--- config.mk ---
export PLATFORM = asap7
export DESIGN_NAME = regfile_scoreboard
export DESIGN_NICKNAME = d
export VERILOG_FILES = /design/src/rtl/regfile_scoreboard_pkg.sv /design/src/rtl/regfile_scoreboard_bank.sv /design/src/rtl/regfile_scoreboard.sv
export SDC_FILE = /design/constraint.sdc
export NUM_CORES = 1
export LEC_CHECK = 0
export BUFFER_PORTS_ARGS = -buffer_cell BUFx2_ASAP7_75t_R
export CORE_MARGIN = 1
export CORE_UTILIZATION = 60
export CORNER = WC
export CTS_CLUSTER_DIAMETER = 50
export DETAILED_ROUTE_END_ITERATION = 6
export PLACE_DENSITY = 0.81
export RECOVER_POWER = 50
export REMOVE_ABC_BUFFERS = 1
export SLEW_MARGIN = 10
export SYNTH_ARGS = -nofsm -noshare
export SYNTH_HDL_FRONTEND = slang
export SYNTH_SLANG_ARGS = --single-unit
--- constraint.sdc ---
# times in ps, capacitances in fF
create_clock -name clk -period 2820 [get_ports clk]
set_input_delay 564 -clock clk [delete_from_list [all_inputs] [get_ports clk]]
set_output_delay 564 -clock clk [all_outputs]
set_load 10 [all_outputs]
--- src/rtl/regfile_scoreboard_pkg.sv ---
// Shared definitions for the register-file write scoreboard.
package regfile_scoreboard_pkg;

    localparam int REG_ADDR_W = 5;
    localparam int NUM_REGS   = 32;

    typedef logic [REG_ADDR_W-1:0] reg_addr_t;

    localparam reg_addr_t X0 = 5'd0;

    typedef enum logic {
        FILE_X = 1'b0,
        FILE_F = 1'b1
    } file_sel_e;

endpackage

--- src/rtl/regfile_scoreboard_bank.sv ---
// Pending-write counters for one register file: hazard lookup, structural-full
// check, and counter update with underflow clamping.
module scoreboard_bank
    import regfile_scoreboard_pkg::*;
#(
    parameter int CNT_W              = 2,
    parameter bit BYPASS_WB          = 1'b1,
    parameter bit ZERO_REG_HARDWIRED = 1'b0
) (
    input  logic                clk,
    input  logic                rst_n,
    input  logic                i_dst_we,
    input  reg_addr_t           i_dst_addr,
    input  logic                i_issue,
    input  logic                i_wb_en,
    input  reg_addr_t           i_wb_addr,
    input  logic                i_cancel_en,
    input  reg_addr_t           i_cancel_addr,
    input  logic                i_rs1_en,
    input  reg_addr_t           i_rs1_addr,
    input  logic                i_rs2_en,
    input  reg_addr_t           i_rs2_addr,
    output logic                o_rs1_hazard,
    output logic                o_rs2_hazard,
    output logic                o_dst_full,
    output logic [NUM_REGS-1:0] o_busy,
    output logic                o_underflow
);

    localparam logic [CNT_W-1:0] CNT_MAX = '1;

    logic [CNT_W-1:0]          r_cnt     [NUM_REGS];
    logic [CNT_W-1:0]          w_cnt_nxt [NUM_REGS];
    logic signed [CNT_W+1:0]   w_net     [NUM_REGS];
    logic [NUM_REGS-1:0]       w_inc_hit;
    logic [NUM_REGS-1:0]       w_wb_hit;
    logic [NUM_REGS-1:0]       w_cn_hit;
    logic [NUM_REGS-1:0]       w_uflow;
    logic                      w_dst_req;
    logic                      w_inc;
    logic                      w_wb;
    logic                      w_cn;

    // A hardwired zero register never accumulates state, so every port ignores it.
    function automatic logic tracked(input reg_addr_t a);
        return !(ZERO_REG_HARDWIRED && (a == X0));
    endfunction

    function automatic logic src_hazard(input logic en, input reg_addr_t a,
                                        input logic [CNT_W-1:0] cnt,
                                        input logic wb, input reg_addr_t wa);
        logic bypass;
        bypass = BYPASS_WB && (cnt == CNT_W'(1)) && wb && (wa == a);
        return en && tracked(a) && (cnt != '0) && !bypass;
    endfunction

    assign w_dst_req = i_dst_we && tracked(i_dst_addr);
    assign w_inc     = i_issue && w_dst_req;
    assign w_wb      = i_wb_en && tracked(i_wb_addr);
    assign w_cn      = i_cancel_en && tracked(i_cancel_addr);

    assign o_rs1_hazard = src_hazard(i_rs1_en, i_rs1_addr, r_cnt[i_rs1_addr], w_wb, i_wb_addr);
    assign o_rs2_hazard = src_hazard(i_rs2_en, i_rs2_addr, r_cnt[i_rs2_addr], w_wb, i_wb_addr);
    assign o_dst_full   = w_dst_req && (r_cnt[i_dst_addr] == CNT_MAX);
    assign o_underflow  = |w_uflow;

    always_comb begin
        for (int i = 0; i < NUM_REGS; i++) begin
            w_inc_hit[i] = w_inc && (i_dst_addr == reg_addr_t'(i));
            w_wb_hit[i]  = w_wb && (i_wb_addr == reg_addr_t'(i));
            w_cn_hit[i]  = w_cn && (i_cancel_addr == reg_addr_t'(i));
            w_net[i]     = signed'({2'b00, r_cnt[i]})
                         + signed'({{(CNT_W+1){1'b0}}, w_inc_hit[i]})
                         - signed'({{(CNT_W+1){1'b0}}, w_wb_hit[i]})
                         - signed'({{(CNT_W+1){1'b0}}, w_cn_hit[i]});
            w_uflow[i]   = w_net[i][CNT_W+1];
            w_cnt_nxt[i] = w_uflow[i] ? '0 : w_net[i][CNT_W-1:0];
            o_busy[i]    = (r_cnt[i] != '0);
        end
    end

    always_ff @(posedge clk) begin
        if (!rst_n) begin
            for (int i = 0; i < NUM_REGS; i++) r_cnt[i] <= '0;
        end else begin
            for (int i = 0; i < NUM_REGS; i++) r_cnt[i] <= w_cnt_nxt[i];
        end
    end

endmodule

--- src/rtl/regfile_scoreboard.sv ---
// Decode-stage RAW/structural stall generator tracking pending writes to the
// integer and float register files.
module regfile_scoreboard
    import regfile_scoreboard_pkg::*;
#(
    parameter int CNT_W     = 2,
    parameter bit BYPASS_WB = 1'b1
) (
    input  logic                  clk,
    input  logic                  rst_n,
    input  logic                  id_valid,
    input  logic [REG_ADDR_W-1:0] id_rs1,
    input  logic [REG_ADDR_W-1:0] id_rs2,
    input  logic                  id_rs1_en,
    input  logic                  id_rs2_en,
    input  logic                  id_rs1_f,
    input  logic                  id_rs2_f,
    input  logic [REG_ADDR_W-1:0] id_rd,
    input  logic                  id_we,
    input  logic                  id_wef,
    input  logic                  wb_we,
    input  logic                  wb_wef,
    input  logic [REG_ADDR_W-1:0] wb_wa,
    input  logic                  cancel_valid,
    input  logic [REG_ADDR_W-1:0] cancel_rd,
    input  logic                  cancel_f,
    output logic                  stall,
    output logic                  issue,
    output logic [NUM_REGS-1:0]   busy_x,
    output logic [NUM_REGS-1:0]   busy_f,
    output logic                  idle,
    output logic                  err_underflow
);

    logic w_rs1_is_f, w_rs2_is_f, w_cancel_is_f;
    logic w_x_rs1_hz, w_x_rs2_hz, w_x_full, w_x_uflow;
    logic w_f_rs1_hz, w_f_rs2_hz, w_f_full, w_f_uflow;
    logic r_err_underflow;

    assign w_rs1_is_f    = (file_sel_e'(id_rs1_f) == FILE_F);
    assign w_rs2_is_f    = (file_sel_e'(id_rs2_f) == FILE_F);
    assign w_cancel_is_f = (file_sel_e'(cancel_f) == FILE_F);

    scoreboard_bank #(
        .CNT_W              (CNT_W),
        .BYPASS_WB          (BYPASS_WB),
        .ZERO_REG_HARDWIRED (1'b1)
    ) u_bank_x (
        .clk           (clk),
        .rst_n         (rst_n),
        .i_dst_we      (id_we),
        .i_dst_addr    (id_rd),
        .i_issue       (issue),
        .i_wb_en       (wb_we),
        .i_wb_addr     (wb_wa),
        .i_cancel_en   (cancel_valid && !w_cancel_is_f),
        .i_cancel_addr (cancel_rd),
        .i_rs1_en      (id_rs1_en && !w_rs1_is_f),
        .i_rs1_addr    (id_rs1),
        .i_rs2_en      (id_rs2_en && !w_rs2_is_f),
        .i_rs2_addr    (id_rs2),
        .o_rs1_hazard  (w_x_rs1_hz),
        .o_rs2_hazard  (w_x_rs2_hz),
        .o_dst_full    (w_x_full),
        .o_busy        (busy_x),
        .o_underflow   (w_x_uflow)
    );

    scoreboard_bank #(
        .CNT_W              (CNT_W),
        .BYPASS_WB          (BYPASS_WB),
        .ZERO_REG_HARDWIRED (1'b0)
    ) u_bank_f (
        .clk           (clk),
        .rst_n         (rst_n),
        .i_dst_we      (id_wef),
        .i_dst_addr    (id_rd),
        .i_issue       (issue),
        .i_wb_en       (wb_wef),
        .i_wb_addr     (wb_wa),
        .i_cancel_en   (cancel_valid && w_cancel_is_f),
        .i_cancel_addr (cancel_rd),
        .i_rs1_en      (id_rs1_en && w_rs1_is_f),
        .i_rs1_addr    (id_rs1),
        .i_rs2_en      (id_rs2_en && w_rs2_is_f),
        .i_rs2_addr    (id_rs2),
        .o_rs1_hazard  (w_f_rs1_hz),
        .o_rs2_hazard  (w_f_rs2_hz),
        .o_dst_full    (w_f_full),
        .o_busy        (busy_f),
        .o_underflow   (w_f_uflow)
    );

    // Full checks depend only on registered counts, so issue feeding the banks forms no loop.
    assign stall = id_valid && (w_x_rs1_hz || w_x_rs2_hz || w_f_rs1_hz || w_f_rs2_hz ||
                                w_x_full || w_f_full);
    assign issue = id_valid && !stall;
    assign idle  = !(|busy_x) && !(|busy_f);
    assign err_underflow = r_err_underflow;

    always_ff @(posedge clk) begin
        if (!rst_n) begin
            r_err_underflow <= 1'b0;
        end else if (w_x_uflow || w_f_uflow) begin
            r_err_underflow <= 1'b1;
        end
    end

endmodule

* After elaboration in Yosys (flattened, before gate mapping)
Memories as Yosys holds them, arrays and structs flattened. Index checks and enable logic that the tools add are counted.
Storage, ports and cells: flip-flop bits (word level) 1, bits in writable memories 128, input bits 38, output and inout bits 68, logic and storage cells 814, memories kept 2
Memory list:
- u_bank_f.r_cnt | depth 32, bits a word 2, rd ports 35, clocked after Yosys merged registers in 0, write ports 32, line regfile_scoreboard_bank.sv:32 | logic [CNT_W-1:0] r_cnt [NUM_REGS];
- u_bank_x.r_cnt | depth 32, bits a word 2, rd ports 35, clocked after Yosys merged registers in 0, write ports 32, line regfile_scoreboard_bank.sv:32
Cells by class: $add $sub $neg 192, equal/unequal tests 101, multiplexer cells 130, bitwise operators 64, reduce and logical (&&, ||, !) cells 324
Operators by type and width (count):
- $sub 4x2->4 | 128
- $mux 2 | 128
- $eq 5x5->1 const B | 48
- $logic_and 1x1->1 | 226
- $add 2x1->3 | 64
- $reduce_bool 2->1 | 68
- $reduce_or 32->1 | 4
- $eq 5x4->1 const B | 24
- $or 1x1->1 | 64
- $eq 5x3->1 const B | 12
- $eq 5x2->1 const B | 6
- $logic_not 5->1 | 5
- $eq 5x1->1 const B | 3
- $logic_not 1->1 | 15
- $eq 5x5->1 | 2
- $eq 2x1->1 const B | 4
- $logic_or 1x1->1 | 6
- $eq 2x2->1 const B | 2
- $mux 1 | 2

* Depth between registers and ports, before layout
Gate-level depths: netlist of run 1.
word-level depth 22, gate-level depth with buffers 25, depth with buffers taken out 19

* By module
From an unflattened synthesis of run 1, not the netlist that was laid out.
Unflattened totals: cells, all modules 2053, area total of the unflattened synthesis 222.024 µm²
Modules (own cells, without submodules):
- scoreboard_bank (u_bank_x) | instances 1, cells each 1011, area an instance 109.248 µm², sequential area each 18.079 µm²
- scoreboard_bank (u_bank_f) | instances 1, cells each 1005, area an instance 109.102 µm², sequential area each 18.662 µm²
- regfile_scoreboard | instances 1, cells each 37, area an instance 3.674 µm², sequential area each 0.292 µm²

* Worst setup path after synthesis of run 1
OpenSTA, ideal clock, no wires.
path type in2out, start point in id_rs1[0], end point out stall, arrival time 1233.6 ps, required time 2256.0 ps, path slack 1022.4 ps, stages on the path 15, buffers on the path 7, cell sequence BUFx3 -> BUFx6f -> BUFx3 -> NAND2x1 -> OA211x2 -> OR5x1 -> OA22x2 -> AO32x1 -> OR3x1 -> BUFx3 -> OR2x2 -> BUFx3 -> BUFx3 -> BUFx2 -> AND2x2
Between the ends: longest elaborated chain between the ends 12, elaborated cells between the ends (all ways) 26, those cells by class 3 x eq/ne; 21 x reduce/logical; 2 x memory
RTL lines:
- start, declared | line regfile_scoreboard.sv:12 | input logic [REG_ADDR_W-1:0] id_rs1,
- $mem_v2 32x2
- $eq 2x1->1 | line regfile_scoreboard_bank.sv:53 | bypass = BYPASS_WB && (cnt == CNT_W'(1)) && wb && (wa == a);
- $logic_and 1x1->1 (2 in a row) | line regfile_scoreboard_bank.sv:53
- $logic_not 1->1 | line regfile_scoreboard_bank.sv:54 | return en && tracked(a) && (cnt != '0) && !bypass;
- $logic_and 1x1->1 | line regfile_scoreboard_bank.sv:54
- $logic_or 1x1->1 | line regfile_scoreboard.sv:95 | assign stall = id_valid && (w_x_rs1_hz || w_x_rs2_hz || w_f_rs1_hz || w_f_rs2_hz ||
- $logic_or 1x1->1 * (3 in a row) | line regfile_scoreboard.sv:95
- $logic_or 1x1->1 * | line regfile_scoreboard.sv:96 | w_x_full || w_f_full);
- $logic_and 1x1->1 * | line regfile_scoreboard.sv:95
- end, declared | line regfile_scoreboard.sv:27 | output logic stall,
Every way passes the cells marked *; elsewhere a longest branch is shown, timed or not.

* Final worst setup path of run 1
start point in id_rs1[0], end point out issue
Between the ends: longest elaborated chain between the ends 14, elaborated cells between the ends (all ways) 28, those cells by class 3 x eq/ne; 23 x reduce/logical; 2 x memory
RTL lines:
- $mem_v2 32x2
- $eq 2x1->1 | line regfile_scoreboard_bank.sv:53
- $logic_and 1x1->1 (2 in a row) | line regfile_scoreboard_bank.sv:53
- $logic_not 1->1 | line regfile_scoreboard_bank.sv:54
- $logic_and 1x1->1 | line regfile_scoreboard_bank.sv:54
- $logic_or 1x1->1 | line regfile_scoreboard.sv:95
- $logic_or 1x1->1 * (3 in a row) | line regfile_scoreboard.sv:95
- $logic_or 1x1->1 * | line regfile_scoreboard.sv:96
- $logic_and 1x1->1 * | line regfile_scoreboard.sv:95
- $logic_not 1->1 * | line regfile_scoreboard.sv:97 | assign issue = id_valid && !stall;
- $logic_and 1x1->1 * | line regfile_scoreboard.sv:97
- end, declared | line regfile_scoreboard.sv:28 | output logic issue,
Marked as above.

==> impl_metrics.py, run 1 <==
metrics = {
    "yosys": {
        "async_flop_share_pct": 0,
        "ys_ff_latch": 127,
        "synthSimpleGateAreaFrac_pct": 36.5,
        "syn_avg_cell_area_sq_um": 0.110,
        "ys_top_cells_by_area": "DFFHQNx1, NAND2x1, OA211x2",
        "yosysSeqAreaShare_pct": 17.7,
        "synth_top_area_cell": "DFFHQNx1",
        "yosysWarnings": 1,
        "synth_flop_cell": "DFFHQNx1",
        "syn_area_sq_um": 209,
        "synth_top_area_share_pct": 17.7,
        "synth_fa_ha_area_share_pct": 6.14,
        "synth_cell_types": 44,
        "synth_comb_area_leader": "simple AND/OR/NAND/NOR gates",
        "syn_inst": 1903,
        "synth_compound_area_share_pct": 24.1,
        "synth-xor-area-share_pct": 3.52,
    },
    "drt": {
        "wl_m2_um": 1820,
        "drtIter0Drc": 672,
        "drc": 0,
        "viasPerCell": 9.71,
        "post_drt_wl_per_cell_um": 3.60,
        "drt-total-wl_um": 7090,
        "vias": 19088,
        "wl_m3_um": 3260,
        "m4_length_um": 1520,
        "firstDrtPassIters": 6,
        "antenna_left": 0,
    },
    "critical_path": {
        "cp_num_buf_inv": 5,
        "critPathLaunchType": "input port",
        "r2r_start": "u_bank_x.r_cnt[3][1]$_SDFF_PP0_",
        "arrival_ps": 1701,
        "crit_start": "id_rs1[0]",
        "ff2ff_setup_slack_ps": 1430,
        "cp.depth": 12,
        "cp-endpoint": "issue",
        "r2r_cells": 20,
        "path_cells": "BUFx2 -> INVx1 -> OA211x2 -> AO21x1 -> OA211x2 -> OA222x2 -> OA211x2 -> OR3x1 -> OR3x1 -> BUFx2 -> INVx1 -> BUFx2",
        "path_max_fanout": 60,
        "crit_required_ps": 2256,
        "cp_slowest_cell": "INVx1",
        "path_delay_family": "buffers and inverters",
        "endpoint_kind": "output pin",
        "criticalPathCategory": "in -> out",
        "max_stage_delay_ps": 266,
        "r2r_end": "err_underflow$_SDFFE_PN0P_",
    },
    "clock_tree": {
        "root_buffer": "BUFx4",
        "cts.repair.resized": 0,
        "cts_setup_buffers": 0,
        "htree_levels": 4,
        "ctsHoldBuffers": 0,
        "cts.path.max_buffers": 2,
        "cts_tree": "done",
        "insertion_delay_ps": 134,
        "clk_pin_slew_worst_paths_ps": 24,
        "cts.sinks": 127,
        "cts_buffers": 17,
    },
    "timing": {
        "tightest_slew_ps": 401,
        "clock-skew-final_ps": 9.71,
        "timing_hold_violations_final": 0,
        "relSlewSlack_pct": -25.3,
        "finalSetupViolations": 0,
        "fmax_mhz": 441,
        "rsz0062_at_grt": "false",
        "fin_crit_ps": 2265,
        "final_max_slew_viol_count": 89,
        "timing.final.crit_share_pct": 80.3,
        "tns_ps": 0,
    },
    "power_and_ir_drop": {
        "p_total_mw": 0.143,
        "p_per_area_nw_per_um2": 676,
        "peakVddDrop_mv": 0.357,
        "leakage_nw": 2900,
    },
    "die": {
        "rows": 68,
        "fp.dieH_um": 20.7,
        "dieArea_sq_um": 428,
        "num_io_pins": 106,
        "core_area_sq_um": 342,
        "initial_core_util_pct": 61.2,
        "die_w_um": 20.7,
    },
    "final_layout": {
        "fill_cells": 1833,
        "diodes": 0,
        "area_growth_pct": 1.17,
        "finish.instance_area_sq_um": 212,
        "final_nets": 1918,
        "drive_gt1_share_pct": 31.8,
    },
    "hold_path": {
        "worstHoldStart": "u_bank_x.r_cnt[16][1]$_SDFF_PP0_",
        "hold_depth": 1,
        "hp-class": "reg -> reg",
    },
    "grt": {
        "grt_use_total_pct": 19.4,
        "grt_pass1_wl_um": 9950,
        "grt-ovfl-total": 0,
        "grt_max_degree": 80,
        "grt_pass1_vias": 16208,
    },
    "placed_design": {
        "gp_congestion": 0.759,
        "dpl.hpwl_um": 5250,
        "io_buffers": 104,
        "place_area_sq_um": 204,
    },
    "outcome": {
        "status": "finished, violations left",
        "violations": "max-slew violations",
    },
    "run": {
        "cap_viol_max_count": 0,
    },
}
## final cells by class
class | count | area (sq um) | share of cell area (%)
multi-input cells | 1383 | 147 | 69.4
flip-flops and latches | 127 | 37.0 | 17.5
repair buffers | 125 | 9.49 | 4.48
inverters | 162 | 7.16 | 3.38
clock buffers | 27 | 6.58 | 3.11
well taps | 136 | 3.97 | 1.87
clock inverters | 5 | 0.437 | 0.207
tie cells | 1 | 0.0437 | 0.0207
## kinds of logic (layout without fill, tap and decap cells)
logic type | Yosys count | in the layout
buffers and inverters | 392 | 319
DFF | 127 | 127
adders and majority gates | 63 | 63
AOI/OAI and AO/OA | 431 | 431
and+or+nand+nor | 843 | 843
other | 1 | 1
xor gates and xnor gates | 46 | 46
## worst min path at each step
stage	slack [ps]	to
after global routing	110	u_bank_x.r_cnt[16][1]$_SDFF_PP0_
final	106	u_bank_x.r_cnt[16][1]$_SDFF_PP0_
after CTS	105	u_bank_x.r_cnt[16][1]$_SDFF_PP0_
after floorplan	93	u_bank_x.r_cnt[16][1]$_SDFF_PP0_
after detailed placement	105	u_bank_x.r_cnt[16][1]$_SDFF_PP0_
after global placement	106	u_bank_x.r_cnt[16][1]$_SDFF_PP0_
## flip-flops by register name, summed over array words and instances, names as in the netlist
name            flops
u_bank_x.r_cnt     62
err_underflow       1
u_bank_f.r_cnt     64
## synthesized netlist by cell type (57+ instances only)
cell and n:
AND3x1 177, DFFHQNx1 127, OR4x1 66, NOR2x1 76, OR3x1 57, FAx1 63, INVx1 157, AND2x2 99
AO21x1 68, OA211x2 203, NAND2x1 281, BUFx2 196
## cells in the final DEF (no fill, tap or decap), types with 57 or more instances in the layout
master    instances
AND2x2           99
AND3x1          177
AO21x1           68
BUFx2           119
DFFHQNx1        127
FAx1             63
INVx1           157
NAND2x1         281
NOR2x1           76
OA211x2         203
OR3x1            57
OR4x1            66
## worst reg2reg max path, stage by stage (launching register included)
cell and delay [ps]:
DFFHQNx1 121, INVx1 44, AO21x1 41, AO33x2 64, OR4x1 56, OA211x2 65, OR4x1 62, OR3x1 108
OR3x1 71, BUFx2 78, NOR2x1 119, AND2x2 59, XNOR2x2 58, FAx1 53, NOR2x1 31, OA31x2 47
OR4x1 59, OR4x1 62, OR5x1 72, OR5x1 71, OA31x2 40
## metal layers
metal	share of wire, %	global-route usage (%)
M7	0.028	0.0655
M6	1.2	1.56
M5	5.6	6.64
M4	21	10.4
M3	46	37.7
M2	26	39.4
## report_power, final
| part | leakage [nW] | internal (mW) | switching, mW |
|---|---|---|---|
| registers | 321 | 0.0430 | 0.00120 |
| clock network | 147 | 0.0400 | 0.0196 |
| logic | 2430 | 0.0131 | 0.0233 |
| total | 2900 | 0.0960 | 0.0442 |
## through the flow
stage | setup WS [ps] | cells | hold WS (ps) | utilization [%]
2_1_floorplan | 892 | 1673 | 93.4 | -
3_3_place_gp | 800 | 1933 | 106 | 59.8
3_5_place_dp | 797 | 1933 | 105 | 59.8
4_1_cts | 794 | 1965 | 105 | 61.8
5_1_grt | 553 | 1966 | 110 | 61.9
6_report | 555 | 1966 | 106 | 61.9
Power figures use the tool's default switching activity.
==> run 2: changes to the inputs <==
--- a/config.mk
+++ b/config.mk
@@ -5,6 +5,7 @@
 export SDC_FILE = /design/constraint.sdc
 export NUM_CORES = 1
 export LEC_CHECK = 0
+export ABC_AREA = 1
 export BUFFER_PORTS_ARGS = -buffer_cell BUFx2_ASAP7_75t_R
 export CORE_MARGIN = 1
 export CORE_UTILIZATION = 60
==> constraint.sdc (replaced) <==
# times in ps, capacitances in fF
create_clock -name clk -period 2130 [get_ports clk]
set_input_delay 426 -clock clk [delete_from_list [all_inputs] [get_ports clk]]
set_output_delay 426 -clock clk [all_outputs]
set_load 10 [all_outputs]
==> run 2 against run 1 <==
Compared with the run above:
- the flow still finishes with violations (max-slew violations)
- final area is 6.1% higher
- final cell count rose by 1.4%
- clock skew increased by 3.5 ps
- setup slack got worse by 270 ps
- combinational power increased by 24%
- highest routed layer unchanged
==> impl_metrics.py, run 2 <==
metrics = {
    "outcome": {
        "status": "finished, violations left",
        "violations": "max-slew violations",
    },
    "timing": {
        "clock-skew-final_ps": 13.2,
        "hold_slack_ps": 117,
        "relSlewSlack_pct": -34.9,
        "fin_crit_ps": 1840,
        "timing_hold_violations_final": 0,
        "rsz0062_at_grt": "false",
        "tightest_slew_ps": 432,
        "tns_ps": 0,
        "finalSetupViolations": 0,
        "final_max_slew_viol_count": 32,
        "timing.final.crit_share_pct": 86.4,
        "fmax_mhz": 543,
    },
    "power_and_ir_drop": {
        "p_per_area_nw_per_um2": 823,
        "leakage_nw": 2880,
        "peakVddDrop_mv": 0.534,
        "p_total_mw": 0.185,
    },
    "final_layout": {
        "largest_reg_flops": 64,
        "final_common_cell": "NOR2x1",
        "top_register": "u_bank_f.r_cnt",
        "diodes": 0,
        "area_growth_pct": 0.548,
        "final_cell_mix": "NOR2x1, OAI21x1, NAND2x1",
        "multi_input_area_sq_um": 162,
        "fill_cells": 1929,
        "drive_gt1_share_pct": 20.7,
        "seq_area_sq_um": 37.0,
        "final_nets": 1940,
    },
    "die": {
        "dieArea_sq_um": 454,
        "core_area_sq_um": 369,
        "num_io_pins": 106,
        "die_w_um": 21.3,
        "initial_core_util_pct": 60.6,
        "rows": 71,
        "fp.dieH_um": 21.3,
    },
    "critical_path": {
        "max_stage_delay_ps": 196,
        "cp_num_buf_inv": 5,
        "endpoint_kind": "output pin",
        "r2r_end": "err_underflow$_SDFFE_PN0P_",
        "ff2ff_setup_slack_ps": 1059,
        "criticalPathCategory": "in -> out",
        "r2r_start": "u_bank_x.r_cnt[14][0]$_SDFF_PP0_",
        "critPathLaunchType": "input port",
        "r2r_cells": 22,
        "arrival_ps": 1414,
        "path_cells": "BUFx2 -> INVx1 -> NAND2x1 -> BUFx2 -> INVx1 -> AO21x1 -> OAI21x1 -> NOR2x1 -> OAI21x1 -> NAND2x1 -> OAI21x1 -> NAND3x2 -> NOR3x2 -> BUFx2",
        "path_max_fanout": 31,
        "path_delay_family": "buffers and inverters",
        "cp_slowest_cell": "INVx1",
        "crit_required_ps": 1704,
    },
    "yosys": {
        "synth_cell_types": 40,
        "synth_top_area_share_pct": 16.6,
        "synth_flop_cell": "DFFHQNx1",
        "synth_top_area_cell": "DFFHQNx1",
        "yosysSeqAreaShare_pct": 16.6,
        "syn_avg_cell_area_sq_um": 0.115,
        "yosysWarnings": 1,
        "ys_top_cells_by_area": "DFFHQNx1, NOR2x1, OAI21x1",
        "ys_ff_latch": 127,
        "synth_commonest_cells": "NOR2x1, BUFx2, OAI21x1",
        "yosysMostFrequentCell": "NOR2x1",
        "syn_area_sq_um": 223,
        "async_flop_share_pct": 0,
        "syn_inst": 1937,
    },
    "grt": {
        "grt_pass1_vias": 16314,
        "grt_pass1_wl_um": 9890,
        "grt-ovfl-total": 0,
        "grt_use_total_pct": 17.9,
        "grt_max_degree": 81,
    },
    "hold_path": {
        "worstHoldStart": "u_bank_f.r_cnt[24][1]$_SDFF_PP0_",
        "hp-class": "reg -> reg",
        "hold_depth": 2,
        "min_to": "u_bank_f.r_cnt[24][1]$_SDFF_PP0_",
    },
    "drt": {
        "drtIter0Drc": 501,
        "viasPerCell": 9.31,
        "vias": 18565,
        "drt-total-wl_um": 6850,
        "firstDrtPassIters": 5,
        "antenna_left": 0,
        "post_drt_wl_per_cell_um": 3.44,
        "drc": 0,
    },
    "placed_design": {
        "gp_congestion": 0.704,
        "dpl.hpwl_um": 4960,
        "io_buffers": 104,
    },
    "clock_tree": {
        "cts_tree": "done",
        "cts.sinks": 127,
        "insertion_delay_ps": 138,
        "cts.path.max_buffers": 2,
        "cts_setup_buffers": 0,
        "clk_pin_slew_worst_paths_ps": 25,
        "cts_buffers": 17,
        "htree_levels": 4,
        "cts.repair.resized": 0,
        "root_buffer": "BUFx4",
        "ctsHoldBuffers": 0,
    },
    "run": {
        "cap_viol_max_count": 0,
    },
}
[run 2: final cells by class]
| type | count | share of cell area [%] |
|---|---|---|
| timing repair buffer | 131 | 4.31 |
| clock inverter | 5 | 0.208 |
| inverter | 112 | 2.26 |
| tap | 142 | 1.84 |
| clock buffer | 27 | 2.85 |
| tie | 1 | 0.0195 |
| sequential | 127 | 16.5 |
| multi-input combinational | 1449 | 72.0 |
[run 2: how the worst max path moves through the flow]
stage,startpoint,end,cells past startpoint
5_1_grt,id_rs2[1],issue,14
6_report,id_rs2[1],issue,14
3_5_place_dp,id_rs2[1],err_underflow$_SDFFE_PN0P_,24
2_1_floorplan,id_rs1[1],issue,10
4_1_cts,id_rs2[1],issue,14
3_3_place_gp,id_rs2[1],err_underflow$_SDFFE_PN0P_,24
[run 2: through the flow]
step	setup slack (ps)	area, sq um	utilization, %	instances
final	290	225	61.0	1994
after global placement	424	218	59.1	1962
after CTS	430	225	61.0	1994
after global routing	279	225	61.0	1994
after detailed placement	416	218	59.1	1962
after floorplan	432	204	-	1689
[run 2: routing by layer]
metal / up-vias / wire length (um) / global-route usage (%)
M7: - / 8 / 0.198
M6: 4 / 29 / 0.618
M5: 20 / 323 / 5.79
M4: 339 / 1420 / 9.63
M3: 2213 / 3160 / 34.2
M2: 9766 / 1910 / 38.0
M1: 6223 / - / -
[run 2: tightest hold or removal path, delay by kind of cell, from the launching register on]
kind / cells / cell delay, ps
AOI/OAI and AO/OA: 1 / 24
and+or+nand+nor: 1 / 26
DFF: 1 / 88
[run 2: cell families after synthesis]
logic type | count (synthesis) | share of synthesized area [%]
xor gates and xnor gates | 72 | 5.17
DFF | 127 | 16.6
AOI/OAI and AO/OA | 491 | 25.6
adders and majority gates | 63 | 5.75
and+or+nand+nor | 823 | 35.9
buffers and inverters | 360 | 11.0
other | 1 | 0.0196
[run 2: power by group]
part	total (mW)	internal, mW	leakage (nW)	switching (mW)
clock network	0.0776	0.0514	143	0.0260
logic	0.0483	0.0132	2420	0.0328
registers	0.0589	0.0569	321	0.00171
total	0.185	0.121	2880	0.0605
==> run 3: changes to the inputs <==
--- a/config.mk
+++ b/config.mk
@@ -7,15 +7,18 @@
 export LEC_CHECK = 0
 export ABC_AREA = 1
 export BUFFER_PORTS_ARGS = -buffer_cell BUFx2_ASAP7_75t_R
+export CELL_PAD_IN_SITES_DETAIL_PLACEMENT = 0
+export CELL_PAD_IN_SITES_GLOBAL_PLACEMENT = 1
 export CORE_MARGIN = 1
-export CORE_UTILIZATION = 60
+export CORE_UTILIZATION = 49
 export CORNER = WC
-export CTS_CLUSTER_DIAMETER = 50
 export DETAILED_ROUTE_END_ITERATION = 6
-export PLACE_DENSITY = 0.81
+export PLACE_DENSITY_LB_ADDON = 0.1
 export RECOVER_POWER = 50
 export REMOVE_ABC_BUFFERS = 1
 export SLEW_MARGIN = 10
 export SYNTH_ARGS = -nofsm -noshare
 export SYNTH_HDL_FRONTEND = slang
+export SYNTH_HIERARCHICAL = 1
+export SYNTH_MINIMUM_KEEP_SIZE = 0
 export SYNTH_SLANG_ARGS = --single-unit
==> run 3 against run 2 <==
Compared with the run above:
- the run still ends with max-slew violations unresolved
- total power increased by 5.7%
- first-iteration DRC count decreased by 15%
- setup slack got worse by 6.1 ps
- register-to-register slack got worse by 51 ps
- global-route usage decreased by 2.2 points
- sequential share of layout area decreased by 1.2 points
- synthesized cell count increased by 13%
- via count increased by 8.1%
- largest cell class unchanged
- highest routed layer is now M6
==> impl_metrics.py, run 3 <==
metrics = {
    "final_layout": {
        "final_cell_mix": "INVx1, NAND2x1, NOR2x1",
        "largest_reg_flops": 64,
        "area_growth_pct": 3.17,
        "final_common_cell": "INVx1",
        "diodes": 0,
        "final_nets": 2259,
        "top_register": "u_bank_f/r_cnt",
        "drive_gt1_share_pct": 22.0,
    },
    "critical_path": {
        "cp.depth": 25,
        "crit_required_ps": 2230,
        "cp_common_cell": "NOR2x1",
        "cp_slowest_cell": "INVx1",
        "criticalPathCategory": "in -> reg",
        "path_delay_family": "simple AND/OR/NAND/NOR gates",
        "arrival_ps": 1947,
        "cp_num_buf_inv": 3,
        "max_stage_delay_ps": 227,
        "path_max_fanout": 30,
        "critPathLaunchType": "input port",
        "r2r_cells": 23,
        "endpoint_kind": "register",
    },
    "clock_tree": {
        "clk_pin_slew_worst_paths_ps": 18,
        "ctsHoldBuffers": 0,
        "insertion_delay_ps": 120,
        "cts.repair.resized": 0,
        "cts.path.max_buffers": 2,
        "cts_tree": "done",
        "cts.sinks": 127,
        "htree_levels": 4,
        "root_buffer": "BUFx8",
        "cts_buffers": 17,
        "cts_setup_buffers": 0,
    },
    "die": {
        "die_w_um": 23.9,
        "fp.dieH_um": 23.9,
        "num_io_pins": 106,
        "core_area_sq_um": 472,
        "initial_core_util_pct": 49.8,
        "dieArea_sq_um": 571,
        "rows": 80,
    },
    "yosys": {
        "async_flop_share_pct": 0,
        "syn_area_sq_um": 235,
        "synth_cell_types": 41,
        "yosysMostFrequentCell": "INVx1",
        "ys_ff_latch": 127,
        "yosysWarnings": 34,
        "syn_inst": 2182,
        "synth_top_area_share_pct": 15.8,
        "synth_commonest_cells": "INVx1, NAND2x1, NOR2x1",
        "yosysSeqAreaShare_pct": 15.8,
        "synth_top_area_cell": "DFFHQNx1",
        "ys_top_cells_by_area": "DFFHQNx1, NAND2x1, NOR2x1",
        "syn_avg_cell_area_sq_um": 0.108,
        "synth_flop_cell": "DFFHQNx1",
    },
    "grt": {
        "grt_use_total_pct": 15.7,
        "grt_pass1_vias": 17533,
        "grt-ovfl-total": 0,
        "grt_pass1_wl_um": 10600,
        "grt_max_degree": 77,
    },
    "placed_design": {
        "dpl.hpwl_um": 5560,
        "gp_congestion": 0.659,
        "io_buffers": 104,
    },
    "drt": {
        "antenna_left": 0,
        "wl_m2_um": 2790,
        "post_drt_wl_per_cell_um": 3.20,
        "vias": 20060,
        "drt-total-wl_um": 7460,
        "drc": 0,
        "drtIter0Drc": 428,
        "wl_m3_um": 3300,
        "viasPerCell": 8.62,
        "firstDrtPassIters": 4,
        "m4_length_um": 1190,
    },
    "timing": {
        "timing.final.crit_share_pct": 86.7,
        "rsz0062_at_grt": "false",
        "relSlewSlack_pct": -46.6,
        "finalSetupViolations": 0,
        "fin_crit_ps": 1847,
        "tns_ps": 0,
        "timing_hold_violations_final": 0,
        "clock-skew-final_ps": 8.75,
        "fmax_mhz": 542,
        "tightest_slew_ps": 469,
        "final_max_slew_viol_count": 26,
    },
    "run": {
        "cap_viol_max_count": 0,
    },
    "power_and_ir_drop": {
        "leakage_nw": 3110,
        "p_per_area_nw_per_um2": 805,
        "peakVddDrop_mv": 0.693,
        "p_total_mw": 0.195,
    },
    "outcome": {
        "status": "finished, violations left",
        "violations": "max-slew violations",
    },
    "hold_path": {
        "hp-class": "reg -> reg",
        "hold_depth": 2,
    },
}
==> run 3: changes by cell type after synthesis, sizes merged, moves of 48 or more <==
cell / change
OAI21: -103
OA21: +77
NOR2: -88
AND5: +48
BUF: -86
NAND2: +136
NAND3: -58
AOI22: +50
INV: +207
OR3: +97
==> run 3: worst paths after layout <==
| check | to | slack (ps) | from |
|---|---|---|---|
| worst max-delay path | err_underflow$_SDFFE_PN0P_ | 283 | id_rs2[0] |
| worst min-delay path | u_bank_f/r_cnt[3][1]$_SDFF_PP0_ | 115 | u_bank_f/r_cnt[3][1]$_SDFF_PP0_ |
| worst max register to register | err_underflow$_SDFFE_PN0P_ | 1008 | u_bank_x/r_cnt[28][1]$_SDFF_PP0_ |
| worst min register to register | u_bank_f/r_cnt[3][1]$_SDFF_PP0_ | 115 | u_bank_f/r_cnt[3][1]$_SDFF_PP0_ |
==> run 3: tightest hold or removal path: stages, from the launching register on <==
cell and delay, ps:
DFFHQNx1 93, OAI21x1 28, AOI21x1 12
==> run 3: logic make-up (layout without fill, tap and decap cells) <==
logic type,count (synthesis),count (layout),synth area share [%]
simple gates,892,892,35.7
flops,127,127,15.8
other cells,1,1,0.0186
xor+xnor,48,48,3.27
fa+ha+maj,89,89,6.92
buf+inv,481,467,12.0
compound gates,544,544,26.4
==> run 3: metal layers <==
layer  global-route usage [%]  up-vias  share of wire [%]
M7                          0        -                  0
M6                     0.0219        0               0.17
M5                       3.21        5                2.3
M4                       8.53      174                 16
M3                       28.5     1844                 44
M2                       37.0    10912                 37
M1                          -     7125                  -
==> run 3: cell type report <==
cell class,count,area (sq um)
sequential,127,37.0
multi-input combinational,1573,170
clock buffer,29,7.70
timing repair buffer,119,8.95
tie,1,0.0437
tap,160,4.67
inverter,319,14.3
fill,2680,230
==> run 3: where the power goes <==
| group | switching [mW] | leakage (nW) | internal (mW) |
|---|---|---|---|
| combinational | 0.0326 | 2630 | 0.0146 |
| sequential | 0.00124 | 321 | 0.0572 |
| clock | 0.0268 | 165 | 0.0598 |
==> run 3: through the flow <==
stage                     utilization [%]  instance area [sq um]  std cells  hold slack, ps  worst slack [ps]
after floorplan                         -                    221       2020             109               721
after global placement               49.7                    235       2299             115               461
after detailed placement             49.7                    235       2299             114               451
after CTS                            51.4                    243       2328             115               559
after global routing                 51.3                    243       2328             122               265
final                                51.3                    243       2328             115               283
